`config.mk`:
```
export PLATFORM = asap7
export DESIGN_NAME = ppi_sched_flat
export DESIGN_NICKNAME = d
export VERILOG_FILES = /design/src/rtl/ppi_sched_if.sv /design/src/rtl/ppi_sched.sv /design/src/flat_wrapper.sv
export SDC_FILE = /design/constraint.sdc
export NUM_CORES = 2
export LEC_CHECK = 0
export BUFFER_PORTS_ARGS = -buffer_cell BUFx2_ASAP7_75t_R
export CAP_MARGIN = 20
export CORE_UTILIZATION = 55
export CORNER = BC
export DETAILED_ROUTE_END_ITERATION = 12
export PLACE_DENSITY_LB_ADDON = 0.05
export RECOVER_POWER = 100
export SYNTH_ARGS = -nofsm -noshare
export SYNTH_HDL_FRONTEND = slang
export SYNTH_SLANG_ARGS = --single-unit
```
`constraint.sdc`:
```
# times in ps, capacitances in fF
create_clock -name i_clk -period 440 [get_ports i_clk]
set_input_delay 88 -clock i_clk [delete_from_list [all_inputs] [get_ports i_clk]]
set_output_delay 88 -clock i_clk [all_outputs]
set_load 1 [all_outputs]
```
`src/rtl/ppi_sched_if.sv`:
```
// rtl/ppi_sched_if.sv - sample-in, datapath-bank and phase-out signal bundle for ppi_sched
interface ppi_sched_if #(
    parameter int gp_idata_width          = 8,
    parameter int gp_interpolation_factor = 32,
    parameter int gp_chan_width           = 26
);
    logic                                             i_valid;
    logic [gp_idata_width-1:0]                        i_data;
    logic                                             o_ready;
    logic                                             o_filt_ena;
    logic [gp_idata_width-1:0]                        o_filt_data;
    logic [gp_chan_width*gp_interpolation_factor-1:0] i_filt_data;
    logic                                             o_valid;
    logic [gp_chan_width-1:0]                         o_data;
    logic                                             i_ready;

    modport slave (
        input  i_valid, i_data, i_filt_data, i_ready,
        output o_ready, o_filt_ena, o_filt_data, o_valid, o_data
    );

    modport master (
        output i_valid, i_data, i_filt_data, i_ready,
        input  o_ready, o_filt_ena, o_filt_data, o_valid, o_data
    );
endinterface

```
`src/rtl/ppi_sched.sv`:
```
// rtl/ppi_sched.sv - sequencer and phase commutator around the PPI mul_add datapath
module ppi_sched #(
    parameter int gp_idata_width          = 8,
    parameter int gp_interpolation_factor = 32,
    parameter int gp_chan_width           = 26,
    parameter bit gp_ccw                  = 1'b0
) (
    input  logic        i_clk,
    input  logic        i_rst_an,
    input  logic        i_ena,
    ppi_sched_if.slave  bus
);
    localparam int L     = gp_interpolation_factor;
    localparam int W     = gp_chan_width;
    localparam int CNT_W = $clog2(L);
    localparam logic [CNT_W-1:0] CNT_LAST = CNT_W'(L - 1);

    typedef enum logic {ST_EMPTY, ST_STREAM} state_t;

    state_t                    state;
    state_t                    state_nxt;
    logic [CNT_W-1:0]          cnt;
    logic [CNT_W-1:0]          cnt_nxt;
    logic [gp_idata_width-1:0] hold_data;
    logic                      hold_full;
    logic [L*W-1:0]            shadow;

    logic                      shadow_full;
    logic                      ready;
    logic                      accept;
    logic                      out_hs;
    logic                      last;
    logic                      cap;
    logic [CNT_W-1:0]          sel;
    logic [W-1:0]              word_mux;

    // A capture on the last handshake keeps the stream running with no bubble.
    always_comb begin
        shadow_full = (state == ST_STREAM);
        ready       = i_ena & ~hold_full;
        accept      = bus.i_valid & ready;
        out_hs      = i_ena & shadow_full & bus.i_ready;
        last        = out_hs & (cnt == CNT_LAST);
        cap         = i_ena & hold_full & (~shadow_full | last);
        state_nxt   = state;
        cnt_nxt     = cnt;
        if (cap) begin
            state_nxt = ST_STREAM;
            cnt_nxt   = '0;
        end else if (last) begin
            state_nxt = ST_EMPTY;
        end else if (out_hs) begin
            cnt_nxt = cnt + CNT_W'(1);
        end
    end

    always_ff @(posedge i_clk or negedge i_rst_an) begin
        if (!i_rst_an) begin
            state <= ST_EMPTY;
            cnt   <= '0;
        end else if (i_ena) begin
            state <= state_nxt;
            cnt   <= cnt_nxt;
        end
    end

    // The bank is sampled while the datapath still holds pre-advance tap state.
    always_ff @(posedge i_clk or negedge i_rst_an) begin
        if (!i_rst_an) begin
            hold_data <= '0;
            hold_full <= 1'b0;
            shadow    <= '0;
        end else begin
            if (accept) begin
                hold_data <= bus.i_data;
                hold_full <= 1'b1;
            end else if (cap) begin
                hold_full <= 1'b0;
            end
            if (cap) begin
                shadow <= bus.i_filt_data;
            end
        end
    end

    always_comb begin
        sel      = gp_ccw ? (CNT_LAST - cnt) : cnt;
        word_mux = '0;
        for (int k = 0; k < L; k++) begin
            if (sel == CNT_W'(k)) begin
                word_mux = shadow[k*W +: W];
            end
        end
    end

    assign bus.o_ready     = ready;
    assign bus.o_filt_ena  = cap;
    assign bus.o_filt_data = hold_data;
    assign bus.o_valid     = shadow_full;
    assign bus.o_data      = word_mux;
endmodule

```
`src/flat_wrapper.sv`:
```
// flat-port wrapper written by rule: the top's interface ports become plain ports
module ppi_sched_flat 
#(
    parameter int gp_idata_width          = 8,
    parameter int gp_interpolation_factor = 32,
    parameter int gp_chan_width           = 26,
    parameter bit gp_ccw                  = 1'b0
)
  (i_clk, i_rst_an, i_ena, bus_i_valid, bus_i_data, bus_i_filt_data, bus_i_ready, bus_o_ready, bus_o_filt_ena, bus_o_filt_data, bus_o_valid, bus_o_data);
  ppi_sched_if #(.gp_idata_width(gp_idata_width), .gp_interpolation_factor(gp_interpolation_factor), .gp_chan_width(gp_chan_width)) bus_i ();
  input  logic i_clk;
  input  logic i_rst_an;
  input  logic i_ena;
  input wire logic [$bits(bus_i.i_valid)-1:0] bus_i_valid;
  input wire logic [$bits(bus_i.i_data)-1:0] bus_i_data;
  input wire logic [$bits(bus_i.i_filt_data)-1:0] bus_i_filt_data;
  input wire logic [$bits(bus_i.i_ready)-1:0] bus_i_ready;
  output wire logic [$bits(bus_i.o_ready)-1:0] bus_o_ready;
  output wire logic [$bits(bus_i.o_filt_ena)-1:0] bus_o_filt_ena;
  output wire logic [$bits(bus_i.o_filt_data)-1:0] bus_o_filt_data;
  output wire logic [$bits(bus_i.o_valid)-1:0] bus_o_valid;
  output wire logic [$bits(bus_i.o_data)-1:0] bus_o_data;
  assign bus_i.i_valid = bus_i_valid;
  assign bus_i.i_data = bus_i_data;
  assign bus_i.i_filt_data = bus_i_filt_data;
  assign bus_i.i_ready = bus_i_ready;
  assign bus_o_ready = bus_i.o_ready;
  assign bus_o_filt_ena = bus_i.o_filt_ena;
  assign bus_o_filt_data = bus_i.o_filt_data;
  assign bus_o_valid = bus_i.o_valid;
  assign bus_o_data = bus_i.o_data;
  ppi_sched #(.gp_idata_width(gp_idata_width), .gp_interpolation_factor(gp_interpolation_factor), .gp_chan_width(gp_chan_width), .gp_ccw(gp_ccw)) u_core (.i_clk(i_clk), .i_rst_an(i_rst_an), .i_ena(i_ena), .bus(bus_i));
endmodule
```
`asap7_excerpts/config.mk`:
```
# Excerpt of asap7/config.mk
# The design's config.mk overrides what is set with ?=.
export DONT_USE_CELLS          = *x1p*_ASAP7* *xp*_ASAP7*
export DONT_USE_CELLS          += SDF* ICG*
export IO_PLACER_H             ?= M4
export IO_PLACER_V             ?= M5
export MIN_ROUTING_LAYER       ?= M2
export MIN_CLK_ROUTING_LAYER   ?= M4
export MAX_ROUTING_LAYER       ?= M7
```
`asap7_excerpts/tech.lef`:
```
# Excerpt of asap7/lef/asap7_tech_1x_201209.lef
LAYER M1
  TYPE ROUTING ;
  DIRECTION VERTICAL ;
  PITCH 0.036 ;
  WIDTH 0.018 ;
END M1
LAYER M2
  TYPE ROUTING ;
  DIRECTION HORIZONTAL ;
  WIDTH 0.018 ;
  PITCH 0.045 0.036 ;
END M2
LAYER M3
  TYPE ROUTING ;
  DIRECTION VERTICAL ;
  PITCH 0.036 ;
  WIDTH 0.018 ;
END M3
LAYER M4
  TYPE ROUTING ;
  DIRECTION HORIZONTAL ;
  PITCH 0.048 ;
  WIDTH 0.024 ;
END M4
LAYER M5
  TYPE ROUTING ;
  DIRECTION VERTICAL ;
  PITCH 0.048 ;
  WIDTH 0.024 ;
END M5
LAYER M6
  TYPE ROUTING ;
  DIRECTION HORIZONTAL ;
  PITCH 0.064 ;
  WIDTH 0.032 ;
END M6
LAYER M7
  TYPE ROUTING ;
  DIRECTION VERTICAL ;
  PITCH 0.064 ;
  WIDTH 0.032 ;
  TYPE ROUTING ;
  DIRECTION VERTICAL ;
END M7
# Excerpt of asap7/lef/asap7sc7p5t_28_R_1x_220121a.lef
SITE asap7sc7p5t
  CLASS CORE ;
  SIZE 0.054 BY 0.270 ;
END asap7sc7p5t
```
`asap7_excerpts/setRC.tcl`:
```
# Excerpt of asap7/setRC.tcl
# Resistance in kohm and capacitance in fF, per um of wire. Final timing uses extracted values instead.
set_layer_rc -layer M2 -resistance 4.62311E-02 -capacitance 1.84542E-01
set_layer_rc -layer M3 -resistance 3.63251E-02 -capacitance 1.53955E-01
set_layer_rc -layer M4 -resistance 2.03083E-02 -capacitance 1.89434E-01
set_layer_rc -layer M5 -resistance 1.93005E-02 -capacitance 1.71593E-01
set_layer_rc -layer M6 -resistance 1.18619E-02 -capacitance 1.76146E-01
set_layer_rc -layer M7 -resistance 1.25311E-02 -capacitance 1.47030E-01
set_wire_rc -signal -resistance 3.23151E-02 -capacitance 1.73323E-01
set_wire_rc -clock -resistance 5.13971E-02 -capacitance 1.44549E-01
```
`asap7_excerpts/cells.lib`:
```
/* An excerpt, not the whole library; the values are those that the flow read. It holds, for a
   selection of cell families, the type with the most instances after synthesis. Some cells of the
   worst setup path after synthesis are included. Some of that path's arcs have their delay table,
   with only the index points near the path's slews and loads. Of an arc's conditions, only those
   that set its delay on the path are kept. Further tables are examples, with their first few index
   points only. All files have the units and conditions of the first. Everything else is left out.
   */
/* asap7/lib/NLDM/asap7sc7p5t_AO_RVT_FF_nldm_211120.lib.gz */
library (asap7sc7p5t_AO_RVT_FF_nldm_211120) {
  delay_model : table_lookup;
  capacitive_load_unit (1,ff);
  leakage_power_unit : "1pW";
  time_unit : "1ps";
  voltage_unit : "1V";
  input_threshold_pct_fall : 50;
  input_threshold_pct_rise : 50;
  nom_temperature : 0;
  nom_voltage : 0.77;
  output_threshold_pct_fall : 50;
  output_threshold_pct_rise : 50;
  slew_lower_threshold_pct_fall : 10;
  slew_lower_threshold_pct_rise : 10;
  slew_upper_threshold_pct_fall : 90;
  slew_upper_threshold_pct_rise : 90;
  operating_conditions (PVT_0P77V_0C) {
    process : 1;
    temperature : 0;
    voltage : 0.77;
  }
  power_lut_template (power_template_7x7_x1) {
    variable_1 : input_transition_time;
    variable_2 : total_output_net_capacitance;
  }
  cell (AO21x1_ASAP7_75t_R) {
    area : 0.08748;
    leakage_power () {
      value : 82.0151;
    }
    pin (Y) {
      direction : output;
      function : "(A1 * A2) + (B)";
      internal_power () {
        related_pin : "B";
        when : "(!A1 * !A2)";
        rise_power (power_template_7x7_x1) {
          index_1 ("5, 10");
          index_2 ("0.72, 1.44, 2.88");
          values ( \
            "0.124563, 0.130423, 0.135505", \
            "0.118582, 0.123404, 0.128664" \
          );
        }
      }
    }
    pin (A1) {
      direction : input;
      capacitance : 0.620008;
    }
    pin (A2) {
      direction : input;
      capacitance : 0.634173;
    }
    pin (B) {
      direction : input;
      capacitance : 0.634463;
    }
  }
}
/* asap7/lib/NLDM/asap7sc7p5t_INVBUF_RVT_FF_nldm_220122.lib.gz */
library (asap7sc7p5t_INVBUF_RVT_FF_nldm_211120) {
  lu_table_template (delay_template_7x7_x1) {
    variable_1 : input_net_transition;
    variable_2 : total_output_net_capacitance;
  }
  cell (BUFx2_ASAP7_75t_R) {
    area : 0.0729;
    leakage_power () {
      value : 86.9786;
    }
    pin (Y) {
      direction : output;
      function : "A";
    }
    pin (A) {
      direction : input;
      capacitance : 0.577042;
    }
  }
  cell (BUFx3_ASAP7_75t_R) {
    area : 0.08748;
    pin (Y) {
      direction : output;
      function : "A";
      timing () {
        related_pin : "A";
        timing_sense : positive_unate;
        timing_type : combinational;
        cell_fall (delay_template_7x7_x1) {
          index_1 ("10, 20");
          index_2 ("1.44, 2.88, 5.76, 11.52");
          values ( \
            "13.7892, 15.4008, 18.1104, 22.91", \
            "16.8735, 18.4813, 21.196, 26.0084" \
          );
        }
      }
    }
    pin (A) {
      direction : input;
      capacitance : 0.693513;
    }
  }
}
/* asap7/lib/NLDM/asap7sc7p5t_OA_RVT_FF_nldm_211120.lib.gz */
library (asap7sc7p5t_OA_RVT_FF_nldm_211120) {
  lu_table_template (delay_template_7x7_x1) {
    variable_1 : input_net_transition;
    variable_2 : total_output_net_capacitance;
  }
  cell (OA211x2_ASAP7_75t_R) {
    area : 0.11664;
    pin (Y) {
      direction : output;
      function : "(A1 * B * C) + (A2 * B * C)";
      timing () {
        related_pin : "C";
        timing_sense : positive_unate;
        timing_type : combinational;
        when : "(A1 * A2 * B)";
        cell_fall (delay_template_7x7_x1) {
          index_1 ("5, 10, 20");
          index_2 ("1.44, 2.88");
          values ( \
            "27.1437, 30.0481", \
            "28.6706, 31.5883", \
            "31.9513, 34.8739" \
          );
        }
      }
    }
    pin (A1) {
      direction : input;
      capacitance : 0.541166;
    }
    pin (A2) {
      direction : input;
      capacitance : 0.570419;
    }
    pin (B) {
      direction : input;
      capacitance : 0.437017;
    }
    pin (C) {
      direction : input;
      capacitance : 0.447261;
    }
  }
}
/* asap7/lib/NLDM/asap7sc7p5t_SIMPLE_RVT_FF_nldm_211120.lib.gz */
library (asap7sc7p5t_SIMPLE_RVT_FF_nldm_250407) {
  lu_table_template (delay_template_7x7) {
    variable_1 : input_net_transition;
    variable_2 : total_output_net_capacitance;
  }
  cell (NOR2x1_ASAP7_75t_R) {
    area : 0.08748;
    cell_leakage_power : 45.8729;
    leakage_power () {
      value : 45.8729;
    }
    pin (Y) {
      direction : output;
      function : "(!A * !B)";
    }
    pin (A) {
      direction : input;
      capacitance : 1.08944;
    }
    pin (B) {
      direction : input;
      capacitance : 1.10419;
    }
  }
  cell (OR3x1_ASAP7_75t_R) {
    area : 0.08748;
    pin (Y) {
      direction : output;
      function : "(A) + (B) + (C)";
      timing () {
        related_pin : "B";
        timing_sense : positive_unate;
        timing_type : combinational;
        cell_fall (delay_template_7x7) {
          index_1 ("5, 10");
          index_2 ("2.88, 5.76");
          values ( \
            "26.0397, 33.4254", \
            "27.0857, 34.4821" \
          );
        }
      }
    }
    pin (A) {
      direction : input;
      capacitance : 0.653695;
    }
    pin (B) {
      direction : input;
      capacitance : 0.613187;
    }
    pin (C) {
      direction : input;
      capacitance : 0.646268;
    }
  }
}
/* asap7/lib/NLDM/asap7sc7p5t_SEQ_RVT_FF_nldm_220123.lib */
library (asap7sc7p5t_SEQ_RVT_FF_nldm_220123) {
  lu_table_template (delay_template_7x7) {
    variable_1 : input_net_transition;
    variable_2 : total_output_net_capacitance;
  }
  power_lut_template (passive_power_template_7x1) {
    variable_1 : input_transition_time;
  }
  cell (DFFASRHQNx1_ASAP7_75t_R) {
    area : 0.37908;
    leakage_power () {
      value : 190.671;
    }
    pin (QN) {
      direction : output;
      function : "IQN";
      timing () {
        related_pin : "CLK";
        timing_sense : non_unate;
        timing_type : rising_edge;
        cell_fall (delay_template_7x7) {
          index_1 ("5, 10, 20");
          index_2 ("2.88, 5.76");
          values ( \
            "46.7566, 56.3899", \
            "48.2945, 57.9249", \
            "51.0991, 60.73" \
          );
        }
      }
    }
    pin (CLK) {
      direction : input;
      capacitance : 0.503152;
      internal_power () {
        when : "(!D * !RESETN * !SETN * !QN)";
        rise_power (passive_power_template_7x1) {
          index_1 ("5, 10, 20");
          values ( \
            "0.3345, 0.32966, 0.324972" \
          );
        }
      }
    }
    pin (D) {
      direction : input;
      capacitance : 0.623429;
    }
    pin (RESETN) {
      direction : input;
      capacitance : 0.802909;
    }
    pin (SETN) {
      direction : input;
      capacitance : 1.16446;
    }
    ff (IQN,IQNN) {
      clear : "!SETN";
      clocked_on : "CLK";
      next_state : "!D";
      preset : "!RESETN";
    }
  }
}
```
; ---- Use of the excerpt's cells after synthesis
[synth_cell_usage]
columns = lib_cell, n, area_um2
row1 = AO21x1, 954, 83.456
row2 = NOR2x1, 848, 74.183
row3 = DFFASRHQNx1, 847, 321.081
row4 = BUFx2, 236, 17.204
row5 = OA211x2, 130, 15.163
row6 = OR3x1, 70, 6.124
row7 = BUFx3, 41, 3.587
row8 = types not in the excerpt (31), 588, 73.731
row9 = total, 3714, 594.529

; ---- Cell delays on the worst setup path before layout
; OpenSTA, ideal clock, no wires.
[synth_path_start]
path_kind = reg-to-output
launch_clock_arrival_ps = 0.0
[synth_arcs]
columns = lib_cell, arc, edges, input_transition_ps, fanout, load_cap_fF, cell_delay_ps, t_out_ps
row1 = DFFASRHQNx1, CLK->QN, rise->fall, 0.0, 4, 3.96, 48.8, 48.8
row2 = BUFx6f, A->Y, fall->fall, 32.0, 10, 6.70, 21.2, 70.1
row3 = OR3x1, B->Y, fall->fall, 9.9, 5, 3.14, 27.7, 97.8
row4 = OR3x2, C->Y, fall->fall, 20.1, 7, 4.09, 31.9, 129.8
row5 = BUFx3, A->Y, fall->fall, 16.9, 10, 5.63, 20.1, 149.9
row6 = OA22x2, B1->Y, fall->fall, 12.7, 1, 0.62, 19.2, 169.1
row7 = AND4x1, D->Y, fall->fall, 6.7, 2, 1.01, 13.3, 182.5
row8 = OA211x2, C->Y, fall->fall, 7.7, 1, 0.44, 26.0, 208.4
row9 = OA211x2, C->Y, fall->fall, 8.7, 1, 0.54, 26.5, 234.9
row10 = OA211x2, A1->Y, fall->fall, 9.0, 1, 0.44, 21.2, 256.1
row11 = OA211x2, C->Y, fall->fall, 8.7, 1, 1.22, 27.8, 283.9
row12 = OAI21x1, A1->Y, fall->rise, 10.7, 1, 1.00, 10.1, 294.0
[synth_path_end]
arrival_ps = 294.0
required_time_ps = 352.0
path_slack_ps = 58.0

==> out/metrics.cfg <==
[worst_setup_path]
worstPathCellList=BUFx3, NAND3x2, OR3x1, BUFx6f, OA222x2, AND4x1, OA211x2, OA211x2, OA211x2, OA211x2, OAI21x1, BUFx3
required_time_at_the_worst_slack_endpoint_ps=352
cp_common_cell=OA211x2
critical_path.endpoint_type=output pin
regToRegEndpoint=u_core.shadow[550]
critical_path_class=reg -> out
critPathLaunchType=flip-flop
reg2reg_setup_slack_ps=20
critical_path.slowest_cell=DFFASRHQNx1
worst-r2r-cell-count=14
critPathMaxFanout=24
worst_path_arrival_time_ps=415
max_stage_delay_ps=56
regToRegStartpoint=u_core.cnt[1]

[synthesis]
synth_simple_gate_area_share_pct=16.3
synth_cell_types=38
main_combinational_cell_family_by_area_after_synthesis=compound AO/OA/AOI/OAI gates
yosys_warnings=1
synth_compound_area_share_pct=25.1
netlist.top_cell.by_area=DFFASRHQNx1
syn-cell-area_um2=595
synth_async_sr_flop_share_pct=100
post_synthesis_share_of_cell_area_spent_on_full_adders_half_adders_and_majority_gates_pct=0
synth_area_per_cell_um2=0.160
yosys_most_used_dff=DFFASRHQNx1
synth-seq-area-share_pct=54.0
yosys_register_bits=847
synth.area.top_cells=DFFASRHQNx1 54%, AO21x1 14%, NOR2x1 12%
netlist.area_leader.share_pct=54.0
gate_count_post_synth=3714
synthXorXnorAreaFrac_pct=0

[detailed_routing]
detail_route.drc_violations=0
route.detailed.wl_per_inst_um=3.40
viasPerCell=8.20
drt_first_iter_violations=2032
detailed_route_wl_um=19600
first_pass_drt_iterations=4
antenna_left=0
dr_vias=47212

[min_path]
min_path_type=in -> reg
min_delay_path_depth=2
worst_hold_path.endpoint=u_core.shadow[467]
min-delay-start=bus_i_filt_data[467]

[floorplan]
core_region_area_um2=1070
dieWidth_um=34.9
fp-row-count=121
ios=882
die-area_um2=1220
die_height_um=34.9
initial_core_util_pct=55.4

[clock_network]
cts_max_level=2
ctsHoldBuffers=0
cts-buffers-inserted=44
root_buffer=BUFx8
clk-insertion-delay-late_ps=81
clock_tree.buffer_depth=3
clkTransAtPathRegs_ps=18
clock_tree_from_tritoncts=built
cts_sinks=847

[power]
swShare_pct=35.1
power.combinational.fraction_pct=43.6
p_switching_mw=5.40
p_leak_nw=360
irDropWorstVdd_v=0.0156
sequentialPowerShare_pct=42.5
share_of_total_power_in_the_clock_network_pct=13.9
intPower_mw=9.95
design_power_total_mw=15.4
power.density_nw_per_um2=21100

[finish]
syn_to_final_growth_pct=22.2
finish.net_count=6267
final_util_pct=67.8
final.fill_count=5845
final_cells=5757
ratio_of_cells_with_drive_above_1_in_the_final_layout_pct=30.7
insertedDiodeCount=0

[sta]
timing.setup.tns_ps=-1428
hold_violations=0
tightest_slew_ps=687
timing.final.max_slew_violations=354
setup_repair_after_global_routing_missed_its_margin=yes
final_critical_path_setup_slack_ps=-63.1
timing.final.setup_violations=26
timing.final.crit_share_pct=114
finalWorstPathRequiredPeriod_ps=503
relSlewSlack_pct=-115
max_clock_freq_mhz=1990
worst_clock_skew_ps=9.89

[place]
final_weighted_congestion_in_routability_driven_placement=0.654
io_buffers=881
detailed_place_hpwl_um=15000
dp_cells=5576

[status]
status=finished, violations left
violations=max-capacitance violations, max-slew violations, negative setup slack

[grt]
total_global_routing_overflow=0
first_pass_grt_wire_length_um=27000
grt_usage_pct=18.6
grt_max_degree=152
grt_pass1_vias=40256

[job]
count_of_max_cap_constraint_violations=2

worst max-delay path by stage:
stage                             start              to  slack [ps]  depth (start not counted)
after floorplan           u_core.cnt[2]  bus_o_data[12]          58                         11
after global placement    u_core.cnt[1]  bus_o_data[19]           3                         11
after detailed placement  u_core.cnt[1]  bus_o_data[19]         0.5                         11
after CTS                 u_core.cnt[1]  bus_o_data[10]         -63                         11
after global routing      u_core.cnt[2]  bus_o_data[14]         -73                         12
final                     u_core.cnt[1]  bus_o_data[19]         -63                         12
layout by cell type, fill, tap and decap left out, types with 5 or more instances in the layout:
master       count
OR3x2            9
BUFx3          165
OA211x2        130
TIEHIx1        847
NAND2x1         19
AND5x1           6
INVx4            5
OR3x1           64
AND2x2          28
AND3x1          15
OA21x2          36
AO21x1         954
BUFx6f          67
BUFx16f         40
OA222x2         69
INVx3            8
AOI21x1         10
AND3x2           5
AO221x1         60
AO22x1          14
INVx2            5
OAI21x1         18
AO32x1           5
OR2x6            6
INVx1           20
DFFASRHQNx1    847
BUFx12           6
OAI22x1         16
OA22x2         119
BUFx8           11
OR4x1           17
BUFx2          885
OR2x2           32
NOR2x1         847
AND4x1          18
cell type report:
class	count	area, µm²	share of cell area (%)
inverter	28	1.53	0.211
tap	303	8.84	1.22
sequential	847	321	44.2
multi-input combinational	2531	249	34.3
clock buffer	62	16.5	2.27
tie	847	37.0	5.10
timing repair inverter	2	0.233	0.0321
timing repair buffer	1121	90.6	12.5
clock inverter	16	1.91	0.263
cell families (layout without fill, tap and decap cells):
family | after synthesis | count (layout)
buf+inv | 339 | 1229
other cells | 1 | 847
simple gates | 1090 | 1094
compound gates | 1437 | 1437
flops | 847 | 847
registers in the layout (all words and copies together), names as in the netlist:
register / cells
u_core.shadow: 832
u_core.bus.o_filt_data: 8
u_core.cnt: 5
u_core.bus.o_valid: 1
u_core.hold_full: 1
synth_stat cells, types with 36 or more instances:
| master | number |
|---|---|
| OR2x2 | 37 |
| OR3x1 | 70 |
| NOR2x1 | 848 |
| DFFASRHQNx1 | 847 |
| OA22x2 | 119 |
| BUFx3 | 41 |
| OA21x2 | 36 |
| AO21x1 | 954 |
| BUFx2 | 236 |
| OA222x2 | 69 |
| AO221x1 | 60 |
| OA211x2 | 130 |
repair_timing:
action,CTS,global route
setup buffers,51,34
pin swaps,110,47
endpoints found under the setup margin,27,27
resized for setup,101,38
cloned,19,0
critical path, delay by kind of cell (launching register included):
family	cells	cell delay, ps
simple gates	3	51
flops	1	56
buf+inv	3	53
compound gates	6	152
routing by layer:
| metal | wire [µm] | GRT usage (%) |
|---|---|---|
| M7 | 0 | 0 |
| M6 | 3 | 0 |
| M5 | 1070 | 6.18 |
| M4 | 3700 | 9.59 |
| M3 | 9160 | 35.9 |
| M2 | 5660 | 40.8 |
through the flow:
stage                     setup WS (ps)  instance area (µm²)  hold WS [ps]
final                             -63.1                  727          17.1
after global routing              -73.3                  727          10.2
after CTS                         -63.5                  723          5.46
after detailed placement          0.480                  695          47.5
after global placement             2.74                  695          47.0
after floorplan                    58.0                  632          45.9
power groups by stage:
stage	Combinational, mW	Clock [mW]	Sequential, mW
global placement	6.12	0	6.53
detailed placement	6.19	0	6.51
global route	6.89	2.20	6.55
CTS	6.48	2.13	6.46
floorplan	4.98	0	6.18
finish	6.70	2.13	6.52
No activity file was read; power rests on OpenSTA's default activity.
